## src/rtl/power_pkg.sv

```systemverilog
// power_pkg: shared definitions for the rail sequencer.
//   PS_OFF..PS_FAULT : 3-bit state encodings
//   PS_MAX_RAILS     : largest supported NUM_RAILS
//   ps_state_t       : FSM state type built on the encodings above
//   ps_idx_width()   : width of a rail index, never less than 1 bit
package power_pkg;

  localparam int PS_MAX_RAILS = 8;

  localparam logic [2:0] PS_OFF   = 3'd0;
  localparam logic [2:0] PS_UP    = 3'd1;
  localparam logic [2:0] PS_ON    = 3'd2;
  localparam logic [2:0] PS_DOWN  = 3'd3;
  localparam logic [2:0] PS_FAULT = 3'd4;

  typedef enum logic [2:0] {
    ST_OFF   = PS_OFF,
    ST_UP    = PS_UP,
    ST_ON    = PS_ON,
    ST_DOWN  = PS_DOWN,
    ST_FAULT = PS_FAULT
  } ps_state_t;

  function automatic int ps_idx_width(input int n);
    return (n > 1) ? $clog2(n) : 1;
  endfunction

endpackage

```

## src/rtl/power_seq_sync.sv

```systemverilog
// power_seq_sync: two-flop synchronizer for asynchronous level inputs.
//   clk   : destination clock
//   rst_n : asynchronous active-low reset, both stages clear to 0
//   d     : asynchronous input bus (bits are synchronized independently)
//   q     : synchronized output, two clk of latency
module power_seq_sync #(
  parameter int WIDTH = 1
) (
  input  logic             clk,
  input  logic             rst_n,
  input  logic [WIDTH-1:0] d,
  output logic [WIDTH-1:0] q
);

  logic [WIDTH-1:0] meta;

  always_ff @(posedge clk or negedge rst_n) begin
    if (!rst_n) begin
      meta <= '0;
      q    <= '0;
    end else begin
      meta <= d;
      q    <= meta;
    end
  end

endmodule

```

## src/rtl/power_seq.sv

```systemverilog
// power_seq: ordered rail power-up / reverse power-down sequencer.
//   clk, rst_n : system clock, asynchronous active-low reset
//   ce_8hz     : one-cycle tick strobe used for timeouts and discharge delays
//   pwr_enable : power request level
//   pg         : asynchronous regulator power-good, bit i = rail i
//   fault_clr  : one-cycle pulse, clears a latched fault (FAULT state only)
//   rail_en    : regulator enables
//   pwr_good   : all rails up and stable
//   fault      : sticky fault flag
//   busy       : power-up or power-down sequence in progress
// Build option: POWER_SEQ_TIMEOUT_EN compiles in the power-good timeout in UP.
// Without it UP waits forever for power-good; a power-good loss in ON still
// latches a fault.
//
// state | meaning
// OFF   | all rails off, waiting for pwr_enable
// UP    | rail idx enabled, waiting for its power-good
// ON    | all rails up, watching for power-good loss or release
// DOWN  | rail idx just disabled, waiting out its discharge delay
// FAULT | all rails off, fault latched until fault_clr
module power_seq
  import power_pkg::*;
#(
  parameter int         NUM_RAILS  = 3,
  parameter logic [3:0] PG_TIMEOUT = 4'd10,
  parameter logic [2:0] OFF_DELAY  = 3'd2
) (
  input  logic                 clk,
  input  logic                 rst_n,
  input  logic                 ce_8hz,
  input  logic                 pwr_enable,
  input  logic [NUM_RAILS-1:0] pg,
  input  logic                 fault_clr,
  output logic [NUM_RAILS-1:0] rail_en,
  output logic                 pwr_good,
  output logic                 fault,
  output logic                 busy
);

  localparam int IW = ps_idx_width(NUM_RAILS);
  localparam int CW = ($bits(PG_TIMEOUT) > $bits(OFF_DELAY)) ? $bits(PG_TIMEOUT)
                                                             : $bits(OFF_DELAY);
  localparam logic [IW-1:0] LAST_IDX  = IW'(NUM_RAILS - 1);
  localparam logic [CW-1:0] OFF_DLY_C = CW'(OFF_DELAY);
`ifdef POWER_SEQ_TIMEOUT_EN
  localparam logic [CW-1:0] PG_TO_C   = CW'(PG_TIMEOUT);
`endif

  ps_state_t             state_q, state_d;
  logic [IW-1:0]         idx_q, idx_d, idx_inc, idx_dec;
  logic [CW-1:0]         cnt_q, cnt_d, cnt_inc;
  logic [NUM_RAILS-1:0]  rail_en_q, rail_en_d;
  logic                  fault_q, fault_d;
  logic [NUM_RAILS-1:0]  pgs;

  power_seq_sync #(.WIDTH(NUM_RAILS)) u_pg_sync (
    .clk   (clk),
    .rst_n (rst_n),
    .d     (pg),
    .q     (pgs)
  );

  assign idx_inc = idx_q + 1'b1;
  assign idx_dec = idx_q - 1'b1;
  // Saturating so a stalled counter never wraps back below its threshold.
  assign cnt_inc = (&cnt_q) ? cnt_q : cnt_q + 1'b1;

  always_ff @(posedge clk or negedge rst_n) begin
    if (!rst_n) begin
      state_q   <= ST_OFF;
      idx_q     <= '0;
      cnt_q     <= '0;
      rail_en_q <= '0;
      fault_q   <= 1'b0;
    end else begin
      state_q   <= state_d;
      idx_q     <= idx_d;
      cnt_q     <= cnt_d;
      rail_en_q <= rail_en_d;
      fault_q   <= fault_d;
    end
  end

  always_comb begin
    state_d   = state_q;
    idx_d     = idx_q;
    cnt_d     = cnt_q;
    rail_en_d = rail_en_q;
    fault_d   = fault_q;

    case (state_q)
      ST_OFF: begin
        rail_en_d = '0;
        if (pwr_enable && !fault_q) begin
          rail_en_d[0] = 1'b1;
          idx_d        = '0;
          cnt_d        = '0;
          state_d      = ST_UP;
        end
      end

      ST_UP: begin
        if (!pwr_enable) begin
          rail_en_d[idx_q] = 1'b0;
          cnt_d            = '0;
          state_d          = ST_DOWN;
        end else if (pgs[idx_q]) begin
          if (idx_q == LAST_IDX) begin
            state_d = ST_ON;
          end else begin
            idx_d              = idx_inc;
            rail_en_d[idx_inc] = 1'b1;
            cnt_d              = '0;
          end
        end
`ifdef POWER_SEQ_TIMEOUT_EN
        else if (ce_8hz) begin
          cnt_d = cnt_inc;
          if (cnt_inc >= PG_TO_C) begin
            fault_d          = 1'b1;
            rail_en_d[idx_q] = 1'b0;
            cnt_d            = '0;
            state_d          = ST_DOWN;
          end
        end
`endif
      end

      ST_ON: begin
        // Power-good loss wins over a simultaneous release request.
        if (|(rail_en_q & ~pgs)) begin
          fault_d             = 1'b1;
          idx_d               = LAST_IDX;
          rail_en_d[LAST_IDX] = 1'b0;
          cnt_d               = '0;
          state_d             = ST_DOWN;
        end else if (!pwr_enable) begin
          idx_d               = LAST_IDX;
          rail_en_d[LAST_IDX] = 1'b0;
          cnt_d               = '0;
          state_d             = ST_DOWN;
        end
      end

      ST_DOWN: begin
        if (ce_8hz) begin
          cnt_d = cnt_inc;
          if (cnt_inc >= OFF_DLY_C) begin
            cnt_d = '0;
            if (idx_q != '0) begin
              idx_d              = idx_dec;
              rail_en_d[idx_dec] = 1'b0;
            end else begin
              state_d = fault_q ? ST_FAULT : ST_OFF;
            end
          end
        end
      end

      ST_FAULT: begin
        rail_en_d = '0;
        if (fault_clr) begin
          fault_d = 1'b0;
          state_d = ST_OFF;
        end
      end

      default: begin
        rail_en_d = '0;
        state_d   = ST_OFF;
      end
    endcase
  end

  assign rail_en  = rail_en_q;
  assign fault    = fault_q;
  assign pwr_good = (state_q == ST_ON);
  assign busy     = (state_q == ST_UP) || (state_q == ST_DOWN);

endmodule

```

## config.mk

```make
export PLATFORM = asap7
export DESIGN_NAME = power_seq
export DESIGN_NICKNAME = d
export VERILOG_FILES = /design/src/rtl/power_pkg.sv /design/src/rtl/power_seq_sync.sv /design/src/rtl/power_seq.sv
export SDC_FILE = /design/constraint.sdc
export NUM_CORES = 1
export LEC_CHECK = 0
export ABC_AREA = 1
export BUFFER_PORTS_ARGS = -buffer_cell BUFx2_ASAP7_75t_R
export CAP_MARGIN = 20
export CORE_ASPECT_RATIO = 1.25
export CORE_UTILIZATION = 58
export CORNER = TC
export CTS_CLUSTER_DIAMETER = 40
export DETAILED_ROUTE_END_ITERATION = 7
export HOLD_SLACK_MARGIN = 2.0
export PLACE_DENSITY = 0.8
export RECOVER_POWER = 100
export SKIP_CTS_REPAIR_TIMING = 1
export SLEW_MARGIN = 0
export SYNTH_ARGS = -nofsm -noshare
export SYNTH_HDL_FRONTEND = slang
export SYNTH_HIERARCHICAL = 1
export SYNTH_MINIMUM_KEEP_SIZE = 0
export SYNTH_SLANG_ARGS = --single-unit
```

## constraint.sdc

```tcl
# times in ps, capacitances in fF
create_clock -name clk -period 360 [get_ports clk]
set_input_delay 36 -clock clk [delete_from_list [all_inputs] [get_ports clk]]
set_output_delay 36 -clock clk [all_outputs]
set_load 0.5 [all_outputs]
```

## Yosys cells after proc, flatten, opt, wreduce, memory -nomap -nowiden

Index checks and enable logic that the tools add are counted.

| word-level totals | value |
|---|---|
| flip-flop bits (word level) | 19 |
| bits in latches | 0 |
| RAM bits | 0 |
| bits in read-only memories | 0 |
| output and inout port bits | 6 |
| memories | 0 |

| cells by class | value |
|---|---|
| add/subtract/negate cells | 3 |
| $mul | 0 |
| div/mod/pow operators | 0 |
| $lt $le $gt $ge | 7 |
| equality and inequality tests | 19 |
| shift operators | 0 |
| multiplexer cells | 54 |
| bitwise gates (word level) | 8 |
| reductions and logical operators | 18 |

Operator list:

| kind | number |
|---|---|
| 3-bit two-way mux | 17 |
| 4-bit two-way mux | 9 |
| 2-bit two-way mux | 9 |
| 2-bit inequality test (second input constant) | 9 |
| 6-bit AND reduction | 3 |
| 2-bit one-hot mux with 4 select lines | 2 |
| 4-bit one-hot mux with 4 select lines | 1 |
| 3-bit one-hot mux with 5 select lines | 1 |
| 3-bit AND | 3 |
| 2-bit by 3-bit < comparator with 1-bit output (second input constant) | 3 |
| 1-bit two-way mux | 9 |
| 3-bit inequality test (second input constant) | 3 |
| 3-bit NOT | 3 |
| 9-bit AND reduction | 1 |
| 8-bit AND reduction | 1 |
| 1-bit demux with 2-bit select | 3 |
| 3-bit by 2-bit equality test with 1-bit output (second input constant) | 2 |
| 2-bit by 1-bit >= comparator with 1-bit output (second input constant) | 3 |
| 4-bit by 1-bit adder with 4-bit output (second input constant) | 1 |
| 4-bit by 2-bit >= comparator with 1-bit output (second input constant) | 1 |
| 1-bit logical AND | 4 |
| 4-bit AND reduction | 1 |
| 2-bit nonzero test | 2 |
| 4-bit nonzero test | 1 |
| other kinds (17) | 17 |

## Depth between registers and ports, before layout

Gate-level depths: netlist of run 1.

| logic depth | value |
|---|---|
| depth in word-level cells | 11 |
| mapped depth | 10 |
| mapped depth without buffers | 9 |

## Modules after synthesis

Netlist of run 1, hierarchy kept.

By module, submodules not included:

| module | times used | cells an instance | area an instance (um^2) | seq. area each (um^2) |
|---|---|---|---|---|
| power_seq | 1 | 147 | 17.744 | 3.791 |
| power_seq_sync | 1 | 13 | 2.756 | 2.274 |

## Worst setup path before layout of run 1

No wires, ideal clock.

| timing path | value |
|---|---|
| path type | register to register |
| from | register state_q[1] |
| to | register idx_q[0] |
| setup time | 21.8 ps |
| arrival | 232.2 ps |
| data required time | 338.2 ps |
| setup slack | 106.0 ps |
| cell stages (with the launch flop) | 11 |
| buffers on the path | 2 |
| cells stage by stage | DFFASRHQNx1 > BUFx12f > INVx8 > AND3x1 > BUFx6f > OAI21x1 > NAND2x1 > NOR2x2 > INVx2 > OAI21x1 > NAND2x2 |

| between the ends | value |
|---|---|
| cells in the longest elaborated chain, start to end | 3 |

RTL lines:

| what | RTL line | RTL |
|---|---|---|
| from (decl) | power_seq.sv:49 | `ps_state_t state_q, state_d;` |
| from (signal assigned) | power_seq.sv:76 | `state_q <= state_d;` |
| 3-bit by 2-bit equality test with 1-bit output (tied with other cells) | power_seq.sv:91 | `case (state_q)` |
| 3-bit by 2-bit inequality test with 1-bit output (no line) (tied with other cells) | -- |  |
| 9-bit AND reduction (no line) | -- |  |
| to (signal assigned) | power_seq.sv:77 | `idx_q <= idx_d;` |
| to (decl) | power_seq.sv:50 | `logic [IW-1:0] idx_q, idx_d, idx_inc, idx_dec;` |

Parallel ways exist; a longest one is shown, timed or not.
A chain may end at the register's enable or synchronous reset.

## Worst setup path after layout of run 1

Same ends and word-level chain as after synthesis.

==> metrics.cfg, run 1 <==
[status]
outcome=finished clean

[synth]
synth_seq_cells=16
syn_area_per_cell_sq_um=0.128
ys_types=29
yosysSeqAreaShare_pct=29.6
synth_top_flop_cell=DFFASRHQNx1
async_reset_ff_share_pct=100
syn_area_sq_um=20.5
synthCells=160
synth-warning-count=33

[timing]
finalMaxSlewViolations=0
fin_worst_skew_ps=3.47
grt_setup_unrepaired=no
fin_tns_setup_ps=0
max_slew_margin_pct=64.9
fin_crit_ps=312
hold_viol=0
max_freq_mhz=3200
setup_viol=0
post-route-period-util_pct=86.7
worst_pin_slew_ps=112

[setup_path]
worst_ep_arrival_time_ps=338
worstPathRequired_ps=386
worstSetupStartpointType=flop
path_class=flop to flop
worst_setup_path_end_kind=flop
cp_max_fo=7

[power]
p_clk_share_pct=5.9
power.static_leakage_nw=15.0
intPower_mw=0.185
p_seq_share_pct=24.2
peakVddDrop_v=0.00643
powerDensity_mw_per_mm2=17900
combPwrFrac_pct=69.9
power_switching_mw=0.224
switching_share_pct=54.7

[layout]
area_growth_pct=11.2
final_common_cell=BUFx2
layout-drive-gt1-share_pct=26.2
nets=197
final_cell_mix=BUFx2, NAND2x1, NOR2x1, OAI21x1
n_antenna_cell=0
final_cells=235

[clock_network]
cts_made_buffers=3
cts_sinks=16
clock_latency_ps=43
ctsRootBufferMaster=BUFx2
ctsHtreeMaxLevel=1
tritoncts=built
cts.clk_slew.worst_paths_ps=27
clk_path_buf_depth=2

[hold_path]
hold_class=primary input to flop

[route]
dr.pass1.iters=2
ant_nets=0
first_iter_violations=28
viasPerCell=5.86
drc_errors=0
drt_wl_total_um=353
route.vias.total=1378
post_drt_wl_per_cell_um=1.50

[global_routing]
first_global_vias=1346
track_usage_pct=7.43
gr-total-overflow=0
grt_max_degree=17
grt_pass1_wl_um=593

[flow_run]
drv_cap=0

[floorplan]
core_area_sq_um=33.9
die_y_um=8.65
dieArea_sq_um=63.3
rows=24
io_pins=14
start_util_pct=60.4
die_x_um=7.32

[place]
port_buffers=13
dp.cells=228
dp_hpwl_um=295
place_congestion=0.493

==> sequential cells by signal, summed over array words and instances (netlist names) <==
register / cells
cnt_q: 1
fault: 1
idx_q: 2
rail_en: 3
state_q: 3
u_pg_sync/meta: 3
u_pg_sync/q: 3
==> per-layer routing <==
metal,GRT usage [%],vias to the layer above,wire [um]
M1,-,550,-
M2,15.1,754,119
M3,16.5,63,198
M4,1.58,11,24
M5,2.48,0,10
M6,0,0,0
M7,0,-,0
==> worst max-delay path, stage by stage, from the launching register on <==
cell and delay (ps):
DFFASRHQNx1 105, INVx8 23, AND3x1 55, OAI21x1 22, NAND2x1 21, NOR2x2 17, INVx1 19, OAI21x1 16
NAND2x2 13
==> Yosys cell counts, types with 2 or more instances <==
library cell   n  area share [%]
NAND2x1       19             8.1
OAI21x1       18              10
DFFASRHQNx1   16              30
NOR2x1        16             6.8
INVx1         14             3.0
NAND3x1       10             7.8
AND3x1         7             3.0
AO21x1         6             2.6
INVx3          6             2.1
OA21x2         6             3.0
AND2x2         4             1.7
BUFx6f         4             2.8
NAND2x2        4             2.8
BUFx3          3             1.3
NOR2x2         3             2.1
NOR3x1         3             2.3
OR2x2          3             1.3
AND4x1         2             1.0
AOI21x1        2             1.1
INVx2          2            0.57
INVx4          2            0.85
OR3x1          2            0.85
TIEHIx1        2            0.43
==> worst paths after layout <==
path                                         from  cells past startpoint                end  slack [ps]
worst max register to register         state_q[1]                      8           idx_q[0]          48
min in group asynchronous                   rst_n                      2  u_pg_sync/meta[1]          10
worst max-delay path                   state_q[1]                      8           idx_q[0]          48
worst min-delay path                        pg[1]                      2  u_pg_sync/meta[1]           6
max in group asynchronous                   rst_n                      2         state_q[1]         330
worst min register to register  u_pg_sync/meta[1]                      1     u_pg_sync/q[1]          50
==> logic make-up after synthesis <==
logic type	Yosys count	share of synthesized area (%)
compound gates	35	18.9
flops	16	29.6
buf+inv	33	12.7
other cells	2	0.427
simple gates	74	38.4
==> power by group through the flow <==
stage	combinational (mW)	clock [mW]	sequential (mW)
after floorplan	0.295	0	0.0787
after global placement	0.286	0	0.0995
after detailed placement	0.288	0	0.100
after CTS	0.289	0.0246	0.0986
after global routing	0.299	0.0259	0.100
final	0.285	0.0243	0.0987
==> through the flow <==
stage	worst slack (ps)	hold slack, ps	power [mW]	util (%)	area (sq um)
floorplan	106	14.8	0.374	-	21.1
global placement	65.4	41.5	0.385	66.1	22.4
detailed placement	60.4	41.5	0.388	66.1	22.4
CTS	56.3	-11.6	0.412	66.8	22.7
global route	41.1	3.91	0.425	67.2	22.8
finish	48.0	6.11	0.408	67.2	22.8
==> final cells by class <==
cell class / count / area [sq um]
tap: 48 / 1.40
tie: 16 / 0.700
sequential: 16 / 6.07
timing repair buffer: 18 / 1.31
inverter: 25 / 1.47
fill: 204 / 11.1
multi-input combinational: 109 / 11.6
clock buffer: 3 / 0.219
No activity file was read; power rests on OpenSTA's default activity.
==> run 2: changes to the inputs <==
Settings changed: CORE_MARGIN set to 0.5, SLEW_MARGIN 0 to 30.
==> run 2 against run 1 <==
  * Worst hold slack better by 0.40 ps
  * Critical path type unchanged
  * Core utilization is 0.17 points higher
  * Clock-buffer cell count unchanged
  * Critical endpoint unchanged
  * Final cell count unchanged
  * Register-to-register slack barely moved
  * Sequential share of layout area down 0.068 points
  * Setup slack improved by 0.43 ps
  * Non-clock buffer count unchanged
==> metrics.cfg, run 2 (synthesis results as in run 1) <==
[timing]
max_slew_margin_pct=64.9
fin_tns_setup_ps=0
finalMaxSlewViolations=0
setup_viol=0
grt_setup_unrepaired=no
hold_viol=0
max_freq_mhz=3210
fin_worst_skew_ps=2.90
post-route-period-util_pct=86.6
fin_crit_ps=312
worst_pin_slew_ps=112

[route]
top_layer_used=M5
drc_errors=0
viasPerCell=6.10
ant_nets=0
wl_m2_um=116
wl_m4_um=25
m3_length_um=206
route.vias.total=1434
first_iter_violations=25
dr.pass1.iters=2
post_drt_wl_per_cell_um=1.52
drt_wl_total_um=358

[global_routing]
gr-total-overflow=0
track_usage_pct=9.92
grt_max_degree=17
first_global_vias=1363
grt_pass1_wl_um=595

[floorplan]
die_y_um=7.65
core_area_sq_um=33.9
io_pins=14
start_util_pct=60.4
die_x_um=6.32
rows=24
dieArea_sq_um=48.3

[place]
dp_hpwl_um=294
place_congestion=0.491
port_buffers=13
dpl-instance-area_sq_um=22.4

[power]
combPwrFrac_pct=70.0
peakVddDrop_v=0.00653
p_clk_share_pct=5.9
finalPower_mw=0.411
intPower_mw=0.186
switching_share_pct=54.8
power_switching_mw=0.225
power.static_leakage_nw=15.0
p_seq_share_pct=24.1
powerDensity_mw_per_mm2=18000

[clock_network]
cts.clk_slew.worst_paths_ps=27
cts_made_buffers=3
ctsHtreeMaxLevel=1
cts_sinks=16
ctsRootBufferMaster=BUFx2
tritoncts=built
clock_latency_ps=43
clk_path_buf_depth=2

[layout]
nets=197
layout-drive-gt1-share_pct=26.7
fillers=193
final_cell_mix=BUFx2, NAND2x1, OAI21x1
area_growth_pct=11.5
final_common_cell=BUFx2
design_area_sq_um=22.9
n_antenna_cell=0

[flow_run]
drv_cap=0

[setup_path]
worst_setup_path_end_kind=flop
worst_ep_arrival_time_ps=338
crit_buf_inv=2
crit_path_top_delay_cell=DFFASRHQNx1
worstPathRequired_ps=387
cp_common_cell=OAI21x1
critPathMaxStageDelay_ps=105
crit_family=simple AND/OR/NAND/NOR gates
crit_chain=INVx8 -> AND3x1 -> OAI21x1 -> NAND2x1 -> NOR2x2 -> INVx1 -> OAI21x1 -> NAND2x2
worstSetupStartpointType=flop
cp_max_fo=7
path_class=flop to flop

[hold_path]
hold_class=primary input to flop

[status]
outcome=finished clean

==> run 2: stage by stage <==
step,setup slack [ps],util (%),hold slack (ps),std cells
after floorplan,106,-,14.8,174
after global placement,65.4,66.1,41.5,228
after detailed placement,59.0,66.1,41.5,228
after CTS,56.3,66.8,-10.9,231
after global routing,42.1,67.4,4.32,235
final,48.4,67.4,6.51,235
==> run 2: final timing paths <==
check | start | slack, ps | end | depth (start not counted)
worst min-delay path | pg[0] | 7 | u_pg_sync/meta[0] | 2
worst min register to register | u_pg_sync/meta[1] | 50 | u_pg_sync/q[1] | 1
worst max register to register | state_q[1] | 48 | idx_q[0] | 8
min in group asynchronous | rst_n | 9 | u_pg_sync/q[1] | 2
worst max-delay path | state_q[1] | 48 | idx_q[0] | 8
max in group asynchronous | rst_n | 330 | fault | 2
==> run 2: power by group through the flow <==
stage          sequential (mW)  combinational, mW  clock [mW]
6_report                0.0989              0.287      0.0244
4_1_cts                 0.0987              0.290      0.0245
3_3_place_gp            0.0994              0.286           0
2_1_floorplan           0.0787              0.295           0
5_1_grt                  0.100              0.300      0.0256
3_5_place_dp             0.100              0.288           0
==> run 2: layout make-up <==
type	instances	area, sq um	share of cell area [%]
multi-input combinational	109	11.7	51.1
tie	16	0.700	3.06
inverter	25	1.47	6.44
timing repair buffer	18	1.31	5.74
sequential	16	6.07	26.5
clock buffer	3	0.219	0.957
tap	48	1.40	6.12
==> run 2: worst reg2reg max path, stage by stage, from the launching register on <==
cell,delay (ps)
DFFASRHQNx1,105
INVx8,24
AND3x1,55
OAI21x1,24
NAND2x1,21
NOR2x2,18
INVx1,19
OAI21x1,17
NAND2x2,13
==> run 2: metal layers <==
metal	GRT usage (%)	up-vias
M6	0	0
M3	22.4	65
M2	20.1	807
M5	3.10	0
M1	-	550
M4	1.96	12
M7	0	-
==> run 3: changes to the inputs <==
--- a/config.mk
+++ b/config.mk
@@ -12,3 +12,3 @@
 export CORE_MARGIN = 0.5
-export CORE_UTILIZATION = 58
+export CORE_UTILIZATION = 43
 export CORNER = TC
@@ -17,3 +17,3 @@
 export HOLD_SLACK_MARGIN = 2.0
-export PLACE_DENSITY = 0.8
+export PLACE_DENSITY = 0.63
 export RECOVER_POWER = 100
==> constraint.sdc (replaced) <==
# times in ps, capacitances in fF
create_clock -name clk -period 360 [get_ports clk]
set_input_delay 18 -clock clk [delete_from_list [all_inputs] [get_ports clk]]
set_output_delay 18 -clock clk [all_outputs]
set_load 0.5 [all_outputs]
==> run 3 against run 2 <==
  * Sequential cell count unchanged
  * Largest power group unchanged
  * Via count down 1.0%
  * Combinational power about the same
  * Clock-buffer cell count up 1
==> metrics.cfg, run 3 (synthesis results as in run 1) <==
[status]
outcome=finished clean

[clock_network]
cts_made_buffers=3
cts.clk_slew.worst_paths_ps=30
ctsRootBufferMaster=BUFx2
ctsHtreeMaxLevel=1
tritoncts=built
clock_latency_ps=45
cts_sinks=16
clk_path_buf_depth=2

[global_routing]
track_usage_pct=7.85
use_m2_pct=16.7
busiest_layer=M3
grt_pass1_wl_um=606
use_m4_pct=1.71
use_m3_pct=17.3
gr-total-overflow=0
first_global_vias=1394
grt_max_degree=17

[timing]
max_slew_margin_pct=65.6
fin_worst_skew_ps=3.92
max_freq_mhz=3220
post-route-period-util_pct=86.2
fin_tns_setup_ps=0
setup_viol=0
grt_setup_unrepaired=no
finalMaxSlewViolations=0
worst_pin_slew_ps=110
hold_viol=0
fin_crit_ps=310

[layout]
n_antenna_cell=0
final_cell_mix=BUFx2, NAND2x1, OAI21x1
final_cells=251
design_area_sq_um=23.8
nets=204
area_growth_pct=16.0
layout-drive-gt1-share_pct=29.7
post-route-util_pct=51.5
final_common_cell=BUFx2

[floorplan]
die_y_um=8.72
dieArea_sq_um=62.6
start_util_pct=44.4
core_area_sq_um=46.1
rows=28
die_x_um=7.18
io_pins=14

[power]
peakVddDrop_v=0.00278
powerDensity_mw_per_mm2=17700
power.static_leakage_nw=15.7
finalPower_mw=0.421

[route]
wl_m2_um=132
wl_m4_um=23
drt_wl_total_um=362
dr.pass1.iters=3
drc_errors=0
viasPerCell=5.65
m3_length_um=199
first_iter_violations=7
route.vias.total=1419
ant_nets=0
post_drt_wl_per_cell_um=1.44

[setup_path]
worstSetupStartpointType=flop
cp_max_fo=7
worst_setup_path_end_kind=flop
worst_ep_arrival_time_ps=339
worstPathRequired_ps=389
path_class=flop to flop

[place]
port_buffers=13
dp.cells=236
place_congestion=0.497
dpl-instance-area_sq_um=22.7
dp_hpwl_um=298

[hold_path]
hold_class=primary input to asynchronous set/reset pin

[flow_run]
drv_cap=0

## run 3: final cells by class
cell class	count	area (sq um)
tie cells	16	0.700
inverters	25	1.47
well taps	56	1.63
multi-input cells	109	11.7
clock buffers	4	0.394
flip-flops and latches	16	6.07
fillers	267	22.4
repair buffers	25	1.82
## run 3: final timing paths
check                                        from             end  slack [ps]  cells past startpoint
max in group asynchronous                   rst_n      state_q[1]         331                      3
worst min-delay path                        rst_n        cnt_q[0]           5                      3
worst max-delay path                   state_q[1]        idx_q[1]          50                      8
worst min register to register  u_pg_sync/meta[1]  u_pg_sync/q[1]          51                      1
min in group clk                        fault_clr      state_q[2]          10                      4
worst max register to register         state_q[1]        idx_q[1]          50                      8
## run 3: critical path, cell delays in order (launching register included)
cell         delay [ps]
DFFASRHQNx1         105
INVx8                23
AND3x1               55
OAI21x1              22
NAND2x1              21
NOR2x2               17
INVx1                18
OAI21x1              16
NAND2x2              14
## run 3: power breakdown
part           switching, mW  internal [mW]  leakage (nW)
Sequential            0.0325         0.0672          2.70
Clock                 0.0173         0.0179         0.443
Combinational          0.176          0.111          12.6
Total                  0.225          0.196          15.7
## run 3: layer usage
| layer | vias up | part of all wire (%) |
|---|---|---|
| M1 | 565 | - |
| M2 | 785 | 36 |
| M3 | 61 | 55 |
| M4 | 8 | 6.4 |
| M5 | 0 | 1.7 |
| M6 | 0 | 0 |
| M7 | - | 0 |
## run 3: metrics by stage
| stage | hold WS, ps | worst slack (ps) |
|---|---|---|
| 2_1_floorplan | -3.16 | 106 |
| 3_3_place_gp | 23.5 | 62.8 |
| 3_5_place_dp | 23.5 | 59.6 |
| 4_1_cts | -32.7 | 56.1 |
| 5_1_grt | 5.45 | 42.0 |
| 6_report | 4.93 | 49.7 |
